--- config.mk ---
export PLATFORM = asap7
export DESIGN_NAME = sysid_info_regs_flat
export DESIGN_NICKNAME = d
export VERILOG_FILES = /design/src/rtl/sysid_info_regs_if.sv /design/src/rtl/sysid_info_regs.sv /design/src/flat_wrapper.sv
export SDC_FILE = /design/constraint.sdc
export NUM_CORES = 1
export LEC_CHECK = 0
export BUFFER_PORTS_ARGS = -buffer_cell BUFx3_ASAP7_75t_R
export CORE_MARGIN = 1
export CORE_UTILIZATION = 45
export CORNER = BC
export CTS_CLUSTER_SIZE = 20
export DETAILED_ROUTE_END_ITERATION = 12
export GPL_ROUTABILITY_DRIVEN = 0
export PLACE_DENSITY = 0.67
export SLEW_MARGIN = 30
export SYNTH_ARGS = -nofsm -noshare
export SYNTH_HDL_FRONTEND = slang
export SYNTH_SLANG_ARGS = --single-unit
--- constraint.sdc ---
# times in ps, capacitances in fF
create_clock -name clock -period 250 [get_ports clock]
set_input_delay 12.5 -clock clock [delete_from_list [all_inputs] [get_ports clock]]
set_output_delay 12.5 -clock clock [all_outputs]
set_load 2 [all_outputs]
--- src/rtl/sysid_info_regs_if.sv ---
// Avalon-MM style CSR bus bundle for the system-ID / build-info slave.
interface sysid_info_regs_if;
   logic [2:0]  address;
   logic        read;
   logic        write;
   logic [31:0] writedata;
   logic [31:0] readdata;
   logic        readdatavalid;

   modport master (
      output address, read, write, writedata,
      input  readdata, readdatavalid
   );

   modport slave (
      input  address, read, write, writedata,
      output readdata, readdatavalid
   );
endinterface

--- src/rtl/sysid_info_regs.sv ---
// System-ID / build-info CSR slave: build constants, scratch register,
// free-running uptime counter with a coherent LO/HI snapshot read path.
module sysid_info_regs #(
   parameter logic [31:0] ID_VALUE      = 32'h0000_0000,
   parameter logic [31:0] TIMESTAMP     = 32'h0000_0000,
   parameter logic [31:0] VERSION       = 32'h0001_0000,
   parameter logic [31:0] SCRATCH_RESET = 32'h0000_0000,
   parameter int          UPTIME_W      = 64
) (
   input  logic              clock,
   input  logic              reset_n,
   sysid_info_regs_if.slave  bus
);

   localparam logic [2:0] ADDR_ID      = 3'd0;
   localparam logic [2:0] ADDR_TS      = 3'd1;
   localparam logic [2:0] ADDR_VER     = 3'd2;
   localparam logic [2:0] ADDR_SCRATCH = 3'd3;
   localparam logic [2:0] ADDR_UP_LO   = 3'd4;
   localparam logic [2:0] ADDR_UP_HI   = 3'd5;
   localparam logic [2:0] ADDR_CTRL    = 3'd6;

   logic [31:0]         scratch;
   logic [UPTIME_W-1:0] uptime;
   logic [31:0]         hi_snap;
   logic                uptime_en;
   logic [31:0]         readdata_q;
   logic                readdatavalid_q;

   logic                rd_accept;
   logic                scratch_wr;
   logic                ctrl_wr;
   logic                uptime_clr;
   logic [63:0]         uptime_ext;
   logic [31:0]         uptime_hi;
   logic [31:0]         rd_mux;

   // A read that collides with a write is dropped; the write wins.
   assign rd_accept  = bus.read && !bus.write;
   assign scratch_wr = bus.write && (bus.address == ADDR_SCRATCH);
   assign ctrl_wr    = bus.write && (bus.address == ADDR_CTRL);
   assign uptime_clr = ctrl_wr && bus.writedata[1];

   // Zero-extend the counter so the upper word is well defined for any width 33..64.
   assign uptime_ext = 64'(uptime);
   assign uptime_hi  = uptime_ext[63:32];

   // Read data select, fully decoded over all eight word addresses.
   always_comb begin
      rd_mux = 32'h0;
      case (bus.address)
         ADDR_ID:      rd_mux = ID_VALUE;
         ADDR_TS:      rd_mux = TIMESTAMP;
         ADDR_VER:     rd_mux = VERSION;
         ADDR_SCRATCH: rd_mux = scratch;
         ADDR_UP_LO:   rd_mux = uptime_ext[31:0];
         ADDR_UP_HI:   rd_mux = hi_snap;
         ADDR_CTRL:    rd_mux = {31'h0, uptime_en};
         default:      rd_mux = 32'h0;
      endcase
   end

   // Registered read response; readdata holds between responses.
   always_ff @(posedge clock or negedge reset_n) begin
      if (!reset_n) begin
         readdata_q      <= 32'h0;
         readdatavalid_q <= 1'b0;
      end else begin
         readdatavalid_q <= rd_accept;
         if (rd_accept) begin
            readdata_q <= rd_mux;
         end
      end
   end

   // Scratch register and uptime enable.
   always_ff @(posedge clock or negedge reset_n) begin
      if (!reset_n) begin
         scratch   <= SCRATCH_RESET;
         uptime_en <= 1'b1;
      end else begin
         if (scratch_wr) begin
            scratch <= bus.writedata;
         end
         if (ctrl_wr) begin
            uptime_en <= bus.writedata[0];
         end
      end
   end

   // Uptime counter; a clear request beats the increment at the same edge.
   always_ff @(posedge clock or negedge reset_n) begin
      if (!reset_n) begin
         uptime <= '0;
      end else if (uptime_clr) begin
         uptime <= '0;
      end else if (uptime_en) begin
         uptime <= uptime + UPTIME_W'(1);
      end
   end

   // Upper-word snapshot, taken only when the low word is read.
   always_ff @(posedge clock or negedge reset_n) begin
      if (!reset_n) begin
         hi_snap <= 32'h0;
      end else if (rd_accept && (bus.address == ADDR_UP_LO)) begin
         hi_snap <= uptime_hi;
      end
   end

   assign bus.readdata      = readdata_q;
   assign bus.readdatavalid = readdatavalid_q;

endmodule

--- src/flat_wrapper.sv ---
// flat-port wrapper written by rule: the top's interface ports become plain ports
module sysid_info_regs_flat 
#(
   parameter logic [31:0] ID_VALUE      = 32'h0000_0000,
   parameter logic [31:0] TIMESTAMP     = 32'h0000_0000,
   parameter logic [31:0] VERSION       = 32'h0001_0000,
   parameter logic [31:0] SCRATCH_RESET = 32'h0000_0000,
   parameter int          UPTIME_W      = 64
)
  (clock, reset_n, bus_address, bus_read, bus_write, bus_writedata, bus_readdata, bus_readdatavalid);
  sysid_info_regs_if bus_i ();
  input  logic clock;
  input  logic reset_n;
  input wire logic [$bits(bus_i.address)-1:0] bus_address;
  input wire logic [$bits(bus_i.read)-1:0] bus_read;
  input wire logic [$bits(bus_i.write)-1:0] bus_write;
  input wire logic [$bits(bus_i.writedata)-1:0] bus_writedata;
  output wire logic [$bits(bus_i.readdata)-1:0] bus_readdata;
  output wire logic [$bits(bus_i.readdatavalid)-1:0] bus_readdatavalid;
  assign bus_i.address = bus_address;
  assign bus_i.read = bus_read;
  assign bus_i.write = bus_write;
  assign bus_i.writedata = bus_writedata;
  assign bus_readdata = bus_i.readdata;
  assign bus_readdatavalid = bus_i.readdatavalid;
  sysid_info_regs #(.ID_VALUE(ID_VALUE), .TIMESTAMP(TIMESTAMP), .VERSION(VERSION), .SCRATCH_RESET(SCRATCH_RESET), .UPTIME_W(UPTIME_W)) u_core (.clock(clock), .reset_n(reset_n), .bus(bus_i));
endmodule
# After elaboration in Yosys (flattened, before gate mapping)
# Index checks and enable logic that the tools add are counted.
# Widths: inputs -> output; s select.
# classes
n_addsub	1
eq_ne	5
muxes	3
reduce_logical	7
# op_table
op	count
$pmux 32 s5	1
$mux 64	2
$add 64x1->64 const B	1
$eq 3x3->1 const B	3
$eq 3x2->1 const B	2
$logic_and 1x1->1	5
$reduce_bool 2->1	1
$logic_not 1->1	1
# word_totals
register_bits	162
in_bits	39
output_inout_bits	33
wordCells	22

# Depth between registers and ports, before layout
# Gate-level depths: netlist of run 1.
# depth
depth_word	4
mapped_depth	8

# Worst setup path after synthesis of run 1
# OpenSTA, ideal clock, no wires.
# synth_path
path_kind	register to register
start	register u_core.uptime[0]
end	register u_core.uptime[46]
setup_time_ps	14.8
t_arrival_ps	228.9
t_required_ps	235.2
path_slack_ps	6.4
stages_incl_launch_ff	8
path_buffers	2
period_less_slack_ps	243.6
path_cell_list	DFFASRHQNx1 > OR4x1 > BUFx6f > OR5x2 > OR3x2 > BUFx6f > NOR3x1 > OA211x2
# synth_via
elab_chain_len	3
# synth_rtl
element	line_no	text
start: declaration	sysid_info_regs.sv:24	logic [UPTIME_W-1:0] uptime;
start signal: assignment	sysid_info_regs.sv:98	uptime <= uptime + UPTIME_W'(1);
$add 64x1->64	sysid_info_regs.sv:98	
$mux 64	sysid_info_regs.sv:97	end else if (uptime_en) begin
$mux 64	sysid_info_regs.sv:95	end else if (uptime_clr) begin
# Every way passes these cells. The select of a mux whose other input is x is not followed.
# A chain may end at the register's enable or synchronous reset.

# Final worst setup path of run 1
# layout_path
start	register u_core.uptime[21]
end	register u_core.uptime[38]
# The elaborated chain is that of the path after synthesis.

==> impl_metrics.toml, run 1 <==
[outcome]
outcome = "finished, violations left"
violations = "negative hold slack"

[synth]
synth-seq-area-share = 0.5130
yosysTopAreaCell = "DFFASRHQNx1"
ys_warn_count = 1
syn_inst = 754
ys_seq_elements = 162
netlist_top_cells_area = "DFFASRHQNx1, AOI21x1, OA222x2"
syn_area_um2 = 119.7
syn_avg_cell_area_um2 = 0.1588
postSynth.asyncResetShare = 1.000
ys_top_cells_by_count = "DFFASRHQNx1, INVx1, AND2x2, AOI21x1, OR4x1"
ys_types = 34
ys.flop_type = "DFFASRHQNx1"
synth.most_common_cell = "DFFASRHQNx1"
synth_top_area_share = 0.5130

[critical_path]
crit_buf_inv = 1
r2r_end = "u_core.uptime[38]$_DFFE_PN0P_"
crit_path_start = "u_core.uptime[21]$_DFFE_PN0P_"
critPathKind = "reg2reg"
path_delay_family = "simple AND/OR/NAND/NOR gates"
rr_worst_depth = 6
slowest_delay_ps = 54
start_kind = "flop"
path_max_fanout = 7
r2r_slack_ps = 14
r2r-start = "u_core.uptime[21]$_DFFE_PN0P_"
cp_cell_sequence = "OR3x1 > OR5x1 > OR3x2 > BUFx3 > OR4x1 > AND3x1"
required_ps = 309
cp_num_cells = 6
slowest_stage = "DFFASRHQNx1"
endpoint_kind = "flop"
endpoint = "u_core.uptime[38]$_DFFE_PN0P_"
cp_data_arrival_time_ps = 295

[pwr]
comb_power_share = 0.243
cellLeakagePower_nw = 76.96
p_sw_uw = 798.4
internal_power_mw = 1.795
swShare = 0.3079
pwr-share-clk = 0.341
p_seq_frac = 0.416
powerDensity_mw_per_mm2 = 16770
vdd_drop_max_mv = 9.458

[cells_and_area]
layout-drive-gt1-share = 0.3934
synthToLayoutAreaGrowth_pct = 29.15
finalNetCount = 1204
nFillCells = 1313
multi_input_area_um2 = 51.98
regArea_um2 = 61.41
instances_no_fill = 1297
diodes = 0

[cts]
postCtsSetupRepairBufs = 0
root_buffer = "BUFx4"
cts_made_buffers = 17
clk_path_buf_depth = 2
path_clk_slew_ps = 13
cts_max_level = 4
cts_sinks = 162
cts_tree = "built"
clk_latency_ps = 64

[sta]
final-hold-violation-count = 1
worst_pin_slew_ps = 125.9
finalSetupViolCount = 0
whs_ps = -1.332
maxSlewHeadroom = 0.6064
fmax_mhz = 4243
rsz0062_at_grt = "false"
maxSlewViolCount = 0
tns_ps = 0
skew_ps = 4.281
min_period_ps = 235.7
finalCritPeriodShare = 0.9427

[placed_design]
post-dp-hpwl_mm = 2.020
dp.cells = 1124
port-buffer-count = 71

[global_routing]
grt_pass1_wl_mm = 4.534
grt.overflow.total = 0
grt_max_degree = 67
grt_pass1_vias = 8476
grt_usage = 0.1046

[floorplan]
std_cell_rows = 60
die_w_um = 18.31
die_area_um2 = 335.2
coreArea_um2 = 263.3
pin_count = 72
die_h_um = 18.31
start_util = 0.4546

[route]
wl_m2_mm = 1.063
routed-wl-m4_um = 292
wl_mm = 2.866
avgRoutedWirePerCell_um = 2.210
via_per_inst = 7.139
wl_m3_mm = 1.448
antenna_left = 0
vias = 9259
drt_first_pass_iters = 4
drc_errors = 0
drtIter0Drc = 325

[flow_run]
drv_cap = 0

[min_path]
hold_class = "in2async"
sequential cells by signal (all words and copies together), names as in the netlist:
register and flops:
u_core.bus.readdatavalid 1, u_core.uptime_en 1, u_core.bus.readdata 32, u_core.hi_snap 32, u_core.scratch 32, u_core.uptime 64
cell usage in the layout, fill, tap and decap left out, types with 9 or more instances in the layout:
master,synthesis,layout
AOI21x1,52,52
INVx1,60,60
AOI211x1,9,9
NOR3x1,11,11
OR5x1,15,15
TIEHIx1,1,162
OA21x2,21,21
DFFASRHQNx1,162,162
AND2x2,54,54
OR3x1,34,34
BUFx3,1,127
OA222x2,30,30
OR2x2,16,16
NOR2x1,40,39
OR4x1,46,46
AND3x1,31,31
AO21x1,40,40
BUFx10,0,16
NAND2x1,32,32
OA211x2,18,18
BUFx2,38,143
OAI21x1,16,16
per-stage QoR:
step / instance area (µm²) / utilization / total power [mW] / setup slack (ps) / hold WS (ps)
finish: 154.6 / 0.5871 / 2.593 / 14.32 / -1.332
global route: 154.6 / 0.5871 / 2.663 / 7.560 / 0.9662
CTS: 154.5 / 0.5868 / 2.595 / 16.10 / 0.2500
detailed placement: 139.0 / 0.5280 / 1.635 / 19.43 / 20.38
global placement: 139.0 / 0.5280 / 1.632 / 20.18 / 21.56
floorplan: 126.7 / - / 1.469 / 6.374 / -13.29
power by group through the flow:
stage / Sequential (mW) / Clock (mW) / Combinational (mW)
3_3_place_gp: 1.09 / 0 / 0.539
5_1_grt: 1.09 / 0.918 / 0.659
3_5_place_dp: 1.09 / 0 / 0.542
6_report: 1.08 / 0.884 / 0.630
2_1_floorplan: 1.08 / 0 / 0.385
4_1_cts: 1.08 / 0.891 / 0.626
metal layers:
metal,track usage,share of wire
M2,0.2549,0.37
M3,0.2099,0.51
M4,0.02605,0.10
M5,0.02239,0.021
M6,0,0
M7,0,0
worst reg2reg max path, stage by stage (launching register included):
cell and delay, ps:
DFFASRHQNx1 54, OR3x1 31, OR5x1 42, OR3x2 38
BUFx3 26, OR4x1 27, AND3x1 13
cell families (layout without fill, tap and decap cells):
| family | count (synthesis) | after routing | share of synthesized area |
|---|---|---|---|
| AOI/OAI and AO/OA | 192 | 192 | 0.1977 |
| and+or+nand+nor | 289 | 289 | 0.2294 |
| DFF | 162 | 162 | 0.5130 |
| xor gates and xnor gates | 5 | 5 | 0.006699 |
| other | 1 | 162 | 0.0003654 |
| buffers and inverters | 105 | 367 | 0.05286 |
area by class of cell:
cell class,instances,area share
inverters,60,0.01698
clock inverters,10,0.006979
tie cells,162,0.04584
repair buffers,276,0.1473
clock buffers,21,0.02678
flip-flops and latches,162,0.3972
multi-input cells,486,0.3362
well taps,120,0.02264
how the worst min path moves through the flow:
stage                     slack (ps)  cells past startpoint       from                                   to
final                             -1                      5    reset_n  u_core.bus.readdata[22]$_DFFE_PN0P_
after floorplan                  -13                      0    reset_n         u_core.uptime_en$_DFFE_PN1P_
after detailed placement          20                      1    reset_n  u_core.bus.readdata[31]$_DFFE_PN0P_
after global placement            22                      1    reset_n  u_core.bus.readdata[31]$_DFFE_PN0P_
after CTS                        0.2                      5    reset_n        u_core.uptime[22]$_DFFE_PN0P_
after global routing               1                      5  bus_write         u_core.uptime_en$_DFFE_PN1P_
timing repair:
action | CTS | global route
endpoints found under the hold margin | 126 | 1
resized for setup | 0 | 0
hold buffers | 141 | 1
(Power assumes the default switching activity.)
==> inputs of run 2 (changes only) <==
--- a/config.mk
+++ b/config.mk
@@ -12,7 +12,6 @@
 export CTS_CLUSTER_SIZE = 20
 export DETAILED_ROUTE_END_ITERATION = 12
 export GPL_ROUTABILITY_DRIVEN = 0
-export PLACE_DENSITY = 0.67
 export SLEW_MARGIN = 30
 export SYNTH_ARGS = -nofsm -noshare
 export SYNTH_HDL_FRONTEND = slang
==> constraint.sdc (replaced) <==
# times in ps, capacitances in fF
create_clock -name clock -period 260 [get_ports clock]
set_input_delay 13 -clock clock [delete_from_list [all_inputs] [get_ports clock]]
set_output_delay 13 -clock clock [all_outputs]
set_load 2 [all_outputs]
==> run 2 against run 1 <==
Effect of this change:
- the run now ends clean
- clock skew rose by 0.11 ps
- critical path depth did not move
- critical path type unchanged
- sequential share of layout area rose by 0.071 points
- setup slack got worse by 1.2 ps
- fmax fell by 4.5%
- via count fell by 0.14%
- flip-flop and latch count did not move
- global-route usage rose by 0.19 points
- non-clock buffer count fell by 11
- routed wire length rose by 1.9%
- count of clock-buffer cells in the layout fell by 2
- final area fell by 0.18%
==> impl_metrics.toml, run 2 (synthesis gave the netlist of run 1 again) <==
[global_routing]
grt_util_m3 = 0.2018
grtUsagem2 = 0.2792
grt_usage = 0.1065
grt_pass1_wl_mm = 4.576
use_m4 = 0.02317
grt.overflow.total = 0
grt_pass1_vias = 8325
grt_max_degree = 51
busiest_layer = "M2"

[sta]
tns_ps = 0
whs_ps = 6.622
skew_ps = 4.391
finalSetupViolCount = 0
rsz0062_at_grt = "false"
min_period_ps = 246.9
fmax_mhz = 4051
maxSlewViolCount = 0
maxSlewHeadroom = 0.5312
final-hold-violation-count = 0
finalCritPeriodShare = 0.9495
worst_pin_slew_ps = 150.0

[cells_and_area]
finalNetCount = 1193
final_area_um2 = 154.3
largest_reg_flops = 64
synthToLayoutAreaGrowth_pct = 28.92
layout-drive-gt1-share = 0.3882
top_register = "u_core.uptime"
diodes = 0
final_cell_mix = "DFFASRHQNx1, TIEHIx1, BUFx2, BUFx3, INVx1"
nFillCells = 1346

[pwr]
cellLeakagePower_nw = 75.31
vdd_drop_max_mv = 7.108
powerDensity_mw_per_mm2 = 16090

[route]
wl_mm = 2.920
via_per_inst = 7.184
drc_errors = 0
vias = 9246
antenna_left = 0
avgRoutedWirePerCell_um = 2.269
drtIter0Drc = 250
drt_first_pass_iters = 4
wl_m2_mm = 1.179
wl_m3_mm = 1.397
routed-wl-m4_um = 284

[floorplan]
std_cell_rows = 60
start_util = 0.4546
die_area_um2 = 335.2
die_w_um = 18.31
pin_count = 72
die_h_um = 18.31
coreArea_um2 = 263.3

[placed_design]
port-buffer-count = 71
post-dp-hpwl_mm = 2.047
placed_area_um2 = 137.6

[cts]
cts_made_buffers = 17
root_buffer = "BUFx4"
clk_latency_ps = 64
path_clk_slew_ps = 16
clk_path_buf_depth = 2
cts_max_level = 4
postCtsSetupRepairBufs = 0
cts_sinks = 162
cts_resized = 0
cts_tree = "built"

[critical_path]
r2r_slack_ps = 13
path_max_fanout = 8
start_kind = "flop"
endpoint_kind = "flop"
required_ps = 309
critPathKind = "reg2reg"
cp_data_arrival_time_ps = 296

[flow_run]
drv_cap = 0

[min_path]
hold_class = "in2reg"

[outcome]
outcome = "finished, final reports clean"
==> run 2: cell count changes in the layout (fill, tap and decap cells not counted), moves of 3 or more <==
cell,before,now
INVx3,5,2
BUFx3,127,111
BUFx6f,6,9
BUFx12,3,0
==> run 2: routing by layer <==
layer,part of all wire,vias to the layer above
M5,0.020,0
M4,0.097,63
M1,-,3352
M2,0.40,5230
M6,0,0
M3,0.48,601
M7,0,-
==> run 2: final timing paths <==
path	startpoint	endpoint	cells past startpoint
worst max-delay path	u_core.uptime[1]$_DFFE_PN0P_	u_core.uptime[46]$_DFFE_PN0P_	6
worst min-delay path	bus_writedata[22]	u_core.scratch[22]$_DFFE_PN0P_	6
worst max register to register	u_core.uptime[1]$_DFFE_PN0P_	u_core.uptime[46]$_DFFE_PN0P_	6
worst min register to register	u_core.hi_snap[12]$_DFFE_PN0P_	u_core.hi_snap[12]$_DFFE_PN0P_	1
max in group asynchronous	reset_n	u_core.uptime_en$_DFFE_PN1P_	6
min in group asynchronous	reset_n	u_core.hi_snap[3]$_DFFE_PN0P_	6
==> run 2: report_power, final <==
group / internal [mW] / leakage (nW) / total (mW) / switching (mW)
logic: 0.324 / 52.5 / 0.581 / 0.257
clock network: 0.438 / 4.60 / 0.857 / 0.419
registers: 0.919 / 18.2 / 1.05 / 0.127
==> run 2: critical path, stage by stage (launching register included) <==
cell         delay, ps
DFFASRHQNx1         54
OR4x1               34
OR5x2               48
OR3x2               40
BUFx6f              22
NOR3x1              11
OA211x2             21
==> run 2: per-stage QoR <==
step                cells  total power, mW    util  setup WS, ps
finish               1287            2.484  0.5860         13.13
global route         1287            2.555  0.5860         9.552
CTS                  1286            2.489  0.5858         15.64
detailed placement   1110            1.559  0.5226         18.51
global placement     1110            1.555  0.5226         19.81
floorplan             915            1.413       -         16.37
==> run 2: timing repair <==
action / in CTS / in global routing
endpoints found under the setup margin: 0 / 0
hold buffers: 144 / 1
endpoints found under the hold margin: 87 / 3
==> run 2: layout make-up <==
| class | count | area, µm² | area share |
|---|---|---|---|
| clock buffer | 19 | 3.718 | 0.02409 |
| clock inverter | 13 | 2.406 | 0.01559 |
| inverter | 60 | 2.624 | 0.01701 |
| multi-input combinational | 486 | 51.98 | 0.3368 |
| sequential | 162 | 61.41 | 0.3980 |
| tap | 120 | 3.499 | 0.02268 |
| tie | 162 | 7.086 | 0.04592 |
| timing repair buffer | 265 | 21.59 | 0.1399 |
==> inputs of run 3 (changes only) <==
--- a/config.mk
+++ b/config.mk
@@ -7,11 +7,12 @@
 export LEC_CHECK = 0
 export BUFFER_PORTS_ARGS = -buffer_cell BUFx3_ASAP7_75t_R
 export CORE_MARGIN = 1
-export CORE_UTILIZATION = 45
+export CORE_UTILIZATION = 28
 export CORNER = BC
 export CTS_CLUSTER_SIZE = 20
 export DETAILED_ROUTE_END_ITERATION = 12
 export GPL_ROUTABILITY_DRIVEN = 0
+export HOLD_SLACK_MARGIN = 3.0
 export SLEW_MARGIN = 30
 export SYNTH_ARGS = -nofsm -noshare
 export SYNTH_HDL_FRONTEND = slang
==> run 3 against run 2 <==
Effect of this change:
- non-clock buffer count grew 16
- clock power grew 7.7%
- worst hold slack lost 2.0 ps
- largest power group unchanged
- total power grew 2.9%
- count of clock-buffer cells in the layout grew 5
- final cell count grew 3.7%
- register-to-register slack lost 7 ps
- global-route usage shrank 3.5 points
- utilization shrank 22 points
- sequential share of layout area shrank 0.37 points
- die area grew 53%
- routed wire length grew 0.86%
==> impl_metrics.toml, run 3 (synthesis gave the netlist of run 1 again) <==
[sta]
final-hold-violation-count = 0
finalCritPeriodShare = 0.9776
whs_ps = 4.615
tns_ps = 0
fin_ws_ps = 5.827
skew_ps = 5.908
finalSetupViolCount = 0
fmax_mhz = 3934
worst_pin_slew_ps = 119.9
min_period_ps = 254.2
rsz0062_at_grt = "false"
maxSlewHeadroom = 0.6255
maxSlewViolCount = 0

[cts]
cts_sinks = 162
cts_max_level = 4
cts_tree = "built"
root_buffer = "BUFx4"
clk_path_buf_depth = 2
clk_latency_ps = 67
cts_made_buffers = 17
path_clk_slew_ps = 13
cts_resized = 0

[cells_and_area]
post-route-util = 0.3680
top_register = "u_core.uptime"
largest_reg_flops = 64
layout-drive-gt1-share = 0.3964
final_area_um2 = 155.8
instances_no_fill = 1335
synthToLayoutAreaGrowth_pct = 30.12
final_cell_mix = "DFFASRHQNx1, TIEHIx1, BUFx2, BUFx3, INVx1"
diodes = 0
finalNetCount = 1209

[placed_design]
port-buffer-count = 71
placed_area_um2 = 138.6
post-place-ws_ps = 13.27
dp.cells = 1144
post-dp-hpwl_mm = 2.111

[route]
drt_first_pass_iters = 4
wl_m2_mm = 1.080
wl_m3_mm = 1.558
wl_mm = 2.945
antenna_left = 0
drc_errors = 0
vias = 9212
drtIter0Drc = 181
via_per_inst = 6.900
routed-wl-m4_um = 240
avgRoutedWirePerCell_um = 2.206

[global_routing]
grt_pass1_wl_mm = 4.588
grt_usage = 0.07110
grt.overflow.total = 0
grt_pass1_vias = 8544
grt_max_degree = 35

[floorplan]
start_util = 0.2828
pin_count = 72
die_h_um = 22.68
coreArea_um2 = 423.3
std_cell_rows = 76
die_w_um = 22.68
die_area_um2 = 514.2

[critical_path]
required_ps = 311
cp_cell_sequence = "OR4x1 > OR5x2 > OR3x2 > BUFx3 > NOR3x1 > OA211x2"
path_max_fanout = 8
cp_data_arrival_time_ps = 305
path_delay_family = "simple AND/OR/NAND/NOR gates"
crit_buf_inv = 1
start_kind = "flop"
critPathKind = "reg2reg"
endpoint_kind = "flop"
slowest_stage = "DFFASRHQNx1"
slowest_delay_ps = 51

[outcome]
outcome = "finished, final reports clean"

[pwr]
cellLeakagePower_nw = 76.21
p_total_mw = 2.557
vdd_drop_max_mv = 5.389
powerDensity_mw_per_mm2 = 16410

[flow_run]
drv_cap = 0

[min_path]
hold_class = "in2reg"
run 3: cell count changes in the layout (fill, tap and decap cells not counted), sizes merged:
cell and change:
CKINVDC -5, BUF +21
run 3: cell type report:
type / instances / area (µm²)
fill: 1945 / 267.5
sequential: 162 / 61.41
multi-input combinational: 486 / 51.98
timing repair buffer: 281 / 22.61
tie: 162 / 7.086
clock buffer: 24 / 4.884
tap: 152 / 4.432
inverter: 60 / 2.624
clock inverter: 8 / 0.7290
run 3: power breakdown:
group / leakage, nW / internal (mW) / total [mW] / switching, mW
clock: 5.21 / 0.547 / 0.923 / 0.376
sequential: 18.2 / 0.920 / 1.04 / 0.123
combinational: 52.8 / 0.330 / 0.590 / 0.260
total: 76.2 / 1.80 / 2.56 / 0.760
run 3: per-layer routing:
layer	global-route usage	share of wire	vias to the layer above
M1	-	-	3384
M2	0.1567	0.37	5232
M3	0.1539	0.53	530
M4	0.01759	0.081	66
M5	0.01637	0.022	0
M6	0	0	0
M7	0	0	-
run 3: what timing repair did:
action                                 CTS  global route
setup buffers                            0             0
hold buffers                           154             5
endpoints found under the hold margin   95             4
run 3: worst paths after layout:
path,start,endpoint,slack (ps),cells after the start
hold reg to reg,u_core.hi_snap[12]$_DFFE_PN0P_,u_core.hi_snap[12]$_DFFE_PN0P_,39,1
hold / removal,bus_address[0],u_core.hi_snap[1]$_DFFE_PN0P_,5,4
min in group asynchronous,reset_n,u_core.uptime[21]$_DFFE_PN0P_,15,6
max in group asynchronous,reset_n,u_core.uptime[54]$_DFFE_PN0P_,195,6
setup / recovery,u_core.uptime[5]$_DFFE_PN0P_,u_core.uptime[46]$_DFFE_PN0P_,6,6
setup reg to reg,u_core.uptime[5]$_DFFE_PN0P_,u_core.uptime[46]$_DFFE_PN0P_,6,6
run 3: worst register-to-register path: stages (launching register included):
cell	delay, ps
DFFASRHQNx1	51
OR4x1	38
OR5x2	49
OR3x2	39
BUFx3	27
NOR3x1	14
OA211x2	22
